==> config.mk <==
export PLATFORM = ihp-sg13g2
export DESIGN_NAME = muvi_line_engine
export DESIGN_NICKNAME = d
export VERILOG_FILES = /design/src/rtl/muvi_line_engine.sv
export SDC_FILE = /design/constraint.sdc
export NUM_CORES = 1
export LEC_CHECK = 0
export BUFFER_PORTS_ARGS = -buffer_cell sg13g2_buf_2
export CAP_MARGIN = 0
export CORE_UTILIZATION = 47
export CTS_CLUSTER_SIZE = 4
export DETAILED_ROUTE_END_ITERATION = 7
export PLACE_DENSITY_LB_ADDON = 0.12
export REMOVE_ABC_BUFFERS = 1
export SYNTH_ARGS = -nofsm -noshare
export SYNTH_HDL_FRONTEND = slang
export SYNTH_SLANG_ARGS = --single-unit
==> constraint.sdc <==
create_clock -name clock -period 2.4 [get_ports clock]
set_input_delay 0.24 -clock clock [delete_from_list [all_inputs] [get_ports clock]]
set_output_delay 0.24 -clock clock [all_outputs]
set_load 0.02 [all_outputs]
==> src/rtl/muvi_line_engine.sv <==
// muvi_line_engine
//   Bresenham line rasteriser. A go pulse while idle latches the two
//   endpoints and the colour. The block then walks the line one point per
//   clock and emits a pixel write strobe for every point that lies inside
//   the visible H_RES x V_RES window. Points outside the window still take
//   their cycle but are not written. A single-cycle done pulse marks the
//   end of each line.
//
// Ports
//   clock       in   single clock, rising edge
//   reset       in   synchronous reset, active low
//   go          in   start request, sampled only while idle and not in the done cycle
//   stax, stay  in   8-bit line start x / y
//   endx, endy  in   8-bit line end x / y
//   colour_in   in   3-bit line colour, latched together with the coordinates
//   busy        out  high while a line is being drawn
//   wr          out  pixel write strobe
//   addr        out  pixel address {y, x}, valid while wr=1
//   colour_out  out  colour of the current line (held until the next accepted go)
//   done        out  one-cycle pulse in the cycle after the last point
module muvi_line_engine #(
   parameter int H_RES = 160,
   parameter int V_RES = 120
) (
   input  logic        clock,
   input  logic        reset,
   input  logic        go,
   input  logic [7:0]  stax,
   input  logic [7:0]  stay,
   input  logic [7:0]  endx,
   input  logic [7:0]  endy,
   input  logic [2:0]  colour_in,
   output logic        busy,
   output logic        wr,
   output logic [15:0] addr,
   output logic [2:0]  colour_out,
   output logic        done
);

   // 9-bit limits so that a window as large as 256 x 256 can still be expressed.
   localparam logic [8:0] H_LIM = 9'(H_RES);
   localparam logic [8:0] V_LIM = 9'(V_RES);

   typedef enum logic {IDLE, DRAW} state_t;

   state_t             state_reg,      state_next;
   logic [7:0]         x_reg,          x_next;
   logic [7:0]         y_reg,          y_next;
   logic [7:0]         endx_reg,       endx_next;
   logic [7:0]         endy_reg,       endy_next;
   logic signed [10:0] dx_reg,         dx_next;
   logic signed [10:0] dy_reg,         dy_next;
   logic signed [10:0] err_reg,        err_next;
   logic               step_x_neg_reg, step_x_neg_next;
   logic               step_y_neg_reg, step_y_neg_next;
   logic               busy_reg,       busy_next;
   logic               wr_reg,         wr_next;
   logic [15:0]        addr_reg,       addr_next;
   logic [2:0]         colour_reg,     colour_next;
   logic               done_reg,       done_next;

   function automatic logic in_view(input logic [7:0] px, input logic [7:0] py);
      return ({1'b0, px} < H_LIM) && ({1'b0, py} < V_LIM);
   endfunction

   // Set-up terms computed straight from the input ports. They are only
   // used at the accepting edge.
   logic [7:0]         go_dx_mag;
   logic [7:0]         go_dy_mag;
   logic signed [10:0] go_dx;
   logic signed [10:0] go_dy;
   logic signed [10:0] go_err;

   assign go_dx_mag = (endx >= stax) ? (endx - stax) : (stax - endx);
   assign go_dy_mag = (endy >= stay) ? (endy - stay) : (stay - endy);
   assign go_dx     = $signed({3'b000, go_dx_mag});
   assign go_dy     = 11'sd0 - $signed({3'b000, go_dy_mag});
   assign go_err    = go_dx + go_dy;

   // Bresenham step terms. |err| stays within +/-510, so doubling it
   // always fits in 11 signed bits.
   logic signed [10:0] e2;
   logic               step_x_ok;
   logic               step_y_ok;
   logic signed [10:0] err_step;
   logic [7:0]         x_step;
   logic [7:0]         y_step;
   logic               at_end;

   assign e2        = $signed({err_reg[9:0], 1'b0});
   assign step_x_ok = (e2 >= dy_reg);
   assign step_y_ok = (e2 <= dx_reg);
   assign err_step  = err_reg + (step_x_ok ? dy_reg : 11'sd0) + (step_y_ok ? dx_reg : 11'sd0);
   assign x_step    = step_x_ok ? (step_x_neg_reg ? x_reg - 8'd1 : x_reg + 8'd1) : x_reg;
   assign y_step    = step_y_ok ? (step_y_neg_reg ? y_reg - 8'd1 : y_reg + 8'd1) : y_reg;
   assign at_end    = (x_reg == endx_reg) && (y_reg == endy_reg);

   always_comb begin
      state_next      = state_reg;
      x_next          = x_reg;
      y_next          = y_reg;
      endx_next       = endx_reg;
      endy_next       = endy_reg;
      dx_next         = dx_reg;
      dy_next         = dy_reg;
      err_next        = err_reg;
      step_x_neg_next = step_x_neg_reg;
      step_y_neg_next = step_y_neg_reg;
      busy_next       = busy_reg;
      wr_next         = 1'b0;
      addr_next       = addr_reg;
      colour_next     = colour_reg;
      done_next       = 1'b0;

      case (state_reg)
         IDLE: begin
            busy_next = 1'b0;
            // done_reg blocks acceptance in the done cycle, which leaves
            // at least one idle cycle between two lines.
            if (go && !done_reg) begin
               state_next      = DRAW;
               busy_next       = 1'b1;
               x_next          = stax;
               y_next          = stay;
               endx_next       = endx;
               endy_next       = endy;
               dx_next         = go_dx;
               dy_next         = go_dy;
               err_next        = go_err;
               step_x_neg_next = (endx < stax);
               step_y_neg_next = (endy < stay);
               colour_next     = colour_in;
               addr_next       = {stay, stax};
               wr_next         = in_view(stax, stay);
            end
         end
         DRAW: begin
            if (at_end) begin
               state_next = IDLE;
               busy_next  = 1'b0;
               done_next  = 1'b1;
            end else begin
               busy_next = 1'b1;
               x_next    = x_step;
               y_next    = y_step;
               err_next  = err_step;
               addr_next = {y_step, x_step};
               wr_next   = in_view(x_step, y_step);
            end
         end
         default: begin
            state_next = IDLE;
            busy_next  = 1'b0;
         end
      endcase
   end

   always_ff @(posedge clock) begin
      if (!reset) begin
         state_reg      <= IDLE;
         x_reg          <= 8'd0;
         y_reg          <= 8'd0;
         endx_reg       <= 8'd0;
         endy_reg       <= 8'd0;
         dx_reg         <= 11'sd0;
         dy_reg         <= 11'sd0;
         err_reg        <= 11'sd0;
         step_x_neg_reg <= 1'b0;
         step_y_neg_reg <= 1'b0;
         busy_reg       <= 1'b0;
         wr_reg         <= 1'b0;
         addr_reg       <= 16'h0000;
         colour_reg     <= 3'b000;
         done_reg       <= 1'b0;
      end else begin
         state_reg      <= state_next;
         x_reg          <= x_next;
         y_reg          <= y_next;
         endx_reg       <= endx_next;
         endy_reg       <= endy_next;
         dx_reg         <= dx_next;
         dy_reg         <= dy_next;
         err_reg        <= err_next;
         step_x_neg_reg <= step_x_neg_next;
         step_y_neg_reg <= step_y_neg_next;
         busy_reg       <= busy_next;
         wr_reg         <= wr_next;
         addr_reg       <= addr_next;
         colour_reg     <= colour_next;
         done_reg       <= done_next;
      end
   end

   assign busy       = busy_reg;
   assign wr         = wr_reg;
   assign addr       = addr_reg;
   assign colour_out = colour_reg;
   assign done       = done_reg;

endmodule

==> impl_table.tex <==
\begin{tabular}{lr}
\hline
Metric & Value \\
\hline
\multicolumn{2}{l}{\textbf{Timing}} \\
Maximum clock skew at final layout & 0.0164 ns \\
Relative slew slack & 0.823 \\
Final Critical Period & 2.62 ns \\
Unrepaired setup endpoints after global routing & true \\
Period utilisation layout & 1.09 \\
Worst hold slack & 0.105 ns \\
Final Max Slew Viols & 0 \\
Setup-violating endpoint count in the final report & 4 \\
Setup slack after layout & -0.220 ns \\
Transition time at the pin with the least slew margin & 0.443 ns \\
Total count of hold-check failures in the final report & 0 \\
Number of max-fanout violations in the final report & 1 \\
Maximum achievable frequency & 382 MHz \\
\multicolumn{2}{l}{\textbf{Placed design}} \\
Final GP Congestion & 0.493 \\
Half-perimeter wire length after detailed placement & 24500 microns \\
Worst slack after detailed placement & -0.244 ns \\
Port buffer count & 59 \\
Placed Instances & 1370 \\
\multicolumn{2}{l}{\textbf{Detailed routing}} \\
Via count & 7833 \\
Routed Wire Length & 29500 microns \\
Post-DRT Antenna Nets & 0 \\
Total length of routed Metal4 wires & 1750 microns \\
Number of DRC violations after detailed routing & 0 \\
Average wire per cell in the routed design & 21.0 microns \\
Count of TritonRoute iterations in the first routing pass & 5 \\
Number of violations reported at the end of detailed-routing iteration 0 & 532 \\
Metal2 WL & 15800 microns \\
Average via count per standard cell & 5.57 \\
Metal3 routed WL & 12000 microns \\
\multicolumn{2}{l}{\textbf{Pwr}} \\
Overall Power & 5.30 mW \\
Static leakage & 732 nW \\
Power density over cell area & 334 nW/um\^{}2 \\
Max VDD drop & 0.0174 V \\
\multicolumn{2}{l}{\textbf{Synth}} \\
Most area-consuming cells after synthesis & sg13g2\_dfrbpq\_1 26\%, sg13g2\_nand2\_1 7.7\%, sg13g2\_a21oi\_1 7.5\%, sg13g2\_nor2\_1 6.8\%, sg13g2\_o21ai\_1 6.5\% \\
Dominant cell type by area after synthesis & sg13g2\_dfrbpq\_1 \\
Synthesized-area fraction occupied by and/or/nand/nor cells & 0.326 \\
Synthesized instance count & 1040 \\
YS warnings & 1 \\
Number of synthesized register bits & 67 \\
Area fraction of the dominant cell type after synthesis & 0.259 \\
Mean Syn Cell Area & 12.2 sq um \\
XOR/XNOR Fraction of Synth Area & 0.101 \\
Most used standard cell by instance count after synthesis & sg13g2\_nand2\_1 \\
Fraction of the yosys area taken by sequential cells & 0.259 \\
Combinational family with the most area after synthesis & simple AND/OR/NAND/NOR gates \\
Fraction of the mapped netlist area in compound gates & 0.192 \\
Synth top cells by count & 134 x sg13g2\_nand2\_1, 119 x sg13g2\_nor2\_1, 105 x sg13g2\_a21oi\_1 \\
Predominant post-synthesis flop cell & sg13g2\_dfrbpq\_1 \\
Post-synth design cell area & 12700 sq um \\
Distinct cell type count after synthesis & 39 \\
Share of synthesized area spent on multiplexers & 0.0287 \\
\multicolumn{2}{l}{\textbf{Clocking}} \\
CTS sink cnt & 67 \\
CTS clock-pin slew for the worst setup and hold paths & 0.03 ns \\
Max H-tree Level & 4 \\
Library cell used as clock root buffer & sg13g2\_buf\_8 \\
Clk buf depth & 2 \\
Clock Latency Late Sink & 0.31 ns \\
TritonCTS clock tree & built \\
CTS buffer count & 17 \\
\multicolumn{2}{l}{\textbf{Floorplanning}} \\
Effective utilization at floorplan & 0.476 \\
Core region area & 26600 sq um \\
Die height & 199 microns \\
I/O pin count & 60 \\
Die Outline Area & 39700 sq um \\
Number of well taps & 0 \\
Placement row count & 43 \\
DIE WIDTH & 199 microns \\
\multicolumn{2}{l}{\textbf{Layout}} \\
Post-layout instance count excluding filler cells & 1407 \\
N\_diodes & 0 \\
Ratio of cells with drive above 1 in the final layout & 0.0952 \\
Layout-stage area growth over the synthesis result & 25.6\% \\
Nets & 1434 \\
Flip-flop count of the largest register, all copies and words added & 10 \\
Fillers & 1598 \\
Finished Core Util & 0.598 \\
\multicolumn{2}{l}{\textbf{Global route}} \\
Vias in the first global route & 7748 \\
Pin count of the biggest net entering global routing & 17 \\
Global-route usage over all layers & 0.102 \\
Remaining global-route overflow & 0 \\
Wire length of the first global-routing pass & 47200 microns \\
Antenna violations before repair & 0 \\
\multicolumn{2}{l}{\textbf{Critical path}} \\
Critical Path Slowest Stage Cell & sg13g2\_dfrbpq\_1 \\
Number of cells on the worst reg-to-reg path & 19 \\
Setup CP Type & register to register \\
Cell breakdown of the critical path & nand2b\_1 > nand4\_1 > a221oi\_1 > buf\_2 > o21ai\_1 > buf\_1 > nor3\_2 > mux2\_1 > or3\_1 > a21o\_1 > a221oi\_1 > buf\_8 > o21ai\_1 > a221oi\_1 > buf\_1 > a21oi\_2 > o21ai\_1 > mux2\_1 > o21ai\_1 \\
Top fanout value on the critical path & 4 \\
CP Launch Point & dy\_reg[0]\$\_SDFFE\_PN0P\_ \\
Total number of cells along the worst setup path & 19 \\
Endpoint kind of the worst setup timing path & register \\
Kind of start point of the critical path & register \\
End of the worst register-to-register path & err\_reg[9]\$\_SDFFE\_PN0P\_ \\
Critical Path Sink & err\_reg[9]\$\_SDFFE\_PN0P\_ \\
Req. time, crit path & 2.58 ns \\
Critical path's top delay family & compound AO/OA/AOI/OAI gates \\
Cell seen most often among critical-path stages & sg13g2\_o21ai\_1 \\
Signal arrival time at the worst endpoint & 2.80 ns \\
R2R setup slack & -0.22 ns \\
Combined buffer and inverter count along the critical path & 4 \\
Reg-to-reg critical path startpoint & dy\_reg[0]\$\_SDFFE\_PN0P\_ \\
Crit path largest cell delay & 0.20 ns \\
\multicolumn{2}{l}{\textbf{Status}} \\
Failing checks & fanout limit, setup timing \\
Run status & finished, violations left \\
\multicolumn{2}{l}{\textbf{Hold path}} \\
Worst hold-check path type & input pin to register \\
\multicolumn{2}{l}{\textbf{Job}} \\
Max capacitance violation total & 0 \\
\hline
\end{tabular}
==> per-layer routing <==
| metal | track usage | vias up | share of wire |
|---|---|---|---|
| Metal4 | 0.00571 | 0 | 0.059 |
| Metal1 | - | 4188 | - |
| Metal3 | 0.151 | 255 | 0.41 |
| Metal2 | 0.262 | 3390 | 0.53 |
| Metal5 | 0 | - | 0 |
==> area by class of cell <==
class	instances	area (sq um)	area share
Tie cell	67	486	0.0306
Inverter	43	238	0.0150
Clock buffer	17	749	0.0471
Clock inverter	13	70.8	0.00445
Timing Repair Buffer	362	2830	0.178
Multi-Input combinational cell	838	8230	0.518
Sequential cell	67	3290	0.207
==> stage by stage <==
stage	area, sq um	TNS (ns)
3_5_place_dp	14900	-0.993
5_1_grt	15900	-1.49
4_1_cts	15800	-0.847
6_report	15900	-0.740
3_3_place_gp	14900	-0.778
2_1_floorplan	12200	-3.95
==> cell usage in the layout, fill, tap and decap left out, types with 37 or more instances in the layout <==
master,n
sg13g2_inv_1,54
sg13g2_xnor2_1,51
sg13g2_a21oi_1,103
sg13g2_o21ai_1,91
sg13g2_buf_1,275
sg13g2_buf_2,83
sg13g2_nor2_1,118
sg13g2_tiehi,67
sg13g2_dfrbpq_1,62
sg13g2_nand2b_1,38
sg13g2_xor2_1,37
sg13g2_nand2_1,134
==> worst register-to-register path: cells and delay by family, from the launching register on <==
kind	cells	stage delay, ns
AO/OA/AOI/OAI	9	1.02
multiplexers	2	0.37
flip-flops	1	0.20
buffers and inverters	4	0.48
AND/OR/NAND/NOR	4	0.44
==> report_power, final <==
part           switching [mW]  total [mW]  internal, mW
Clock                   0.437        1.45          1.01
Combinational            1.16        2.09         0.923
Sequential             0.0841        1.77          1.68
==> how the worst min path moves through the flow <==
| stage | startpoint | to | slack [ns] | depth (start not counted) |
|---|---|---|---|---|
| 3_5_place_dp | colour_out[0]$_SDFFE_PN0P_ | colour_out[0]$_SDFFE_PN0P_ | 0.29 | 2 |
| 3_3_place_gp | colour_out[1]$_SDFFE_PN0P_ | colour_out[1]$_SDFFE_PN0P_ | 0.29 | 2 |
| 6_report | colour_in[0] | colour_out[0]$_SDFFE_PN0P_ | 0.10 | 3 |
| 5_1_grt | colour_in[1] | colour_out[1]$_SDFFE_PN0P_ | 0.06 | 3 |
| 2_1_floorplan | endx_reg[0]$_SDFFE_PN0P_ | endx_reg[0]$_SDFFE_PN0P_ | 0.29 | 2 |
| 4_1_cts | colour_in[0] | colour_out[0]$_SDFFE_PN0P_ | 0.09 | 3 |
==> repair_timing <==
action / in CTS / in global routing
hold buffers: 0 / 0
setup buffers: 3 / 4
gates resized for setup: 6 / 16
pin swaps: 15 / 21
endpoints found under the hold margin: 0 / 0
gates cloned: 0 / 0
endpoints found under the setup margin: 4 / 7
==> logic make-up (layout without fill, tap and decap cells) <==
logic type      after synthesis  in the layout
simple gates                483            483
xor+xnor                     88             88
flops                        67             67
other cells                   1             67
mux                          20             20
compound gates              247            247
buf+inv                     134            435
Note: power is estimated with default switching activity, not from simulation.
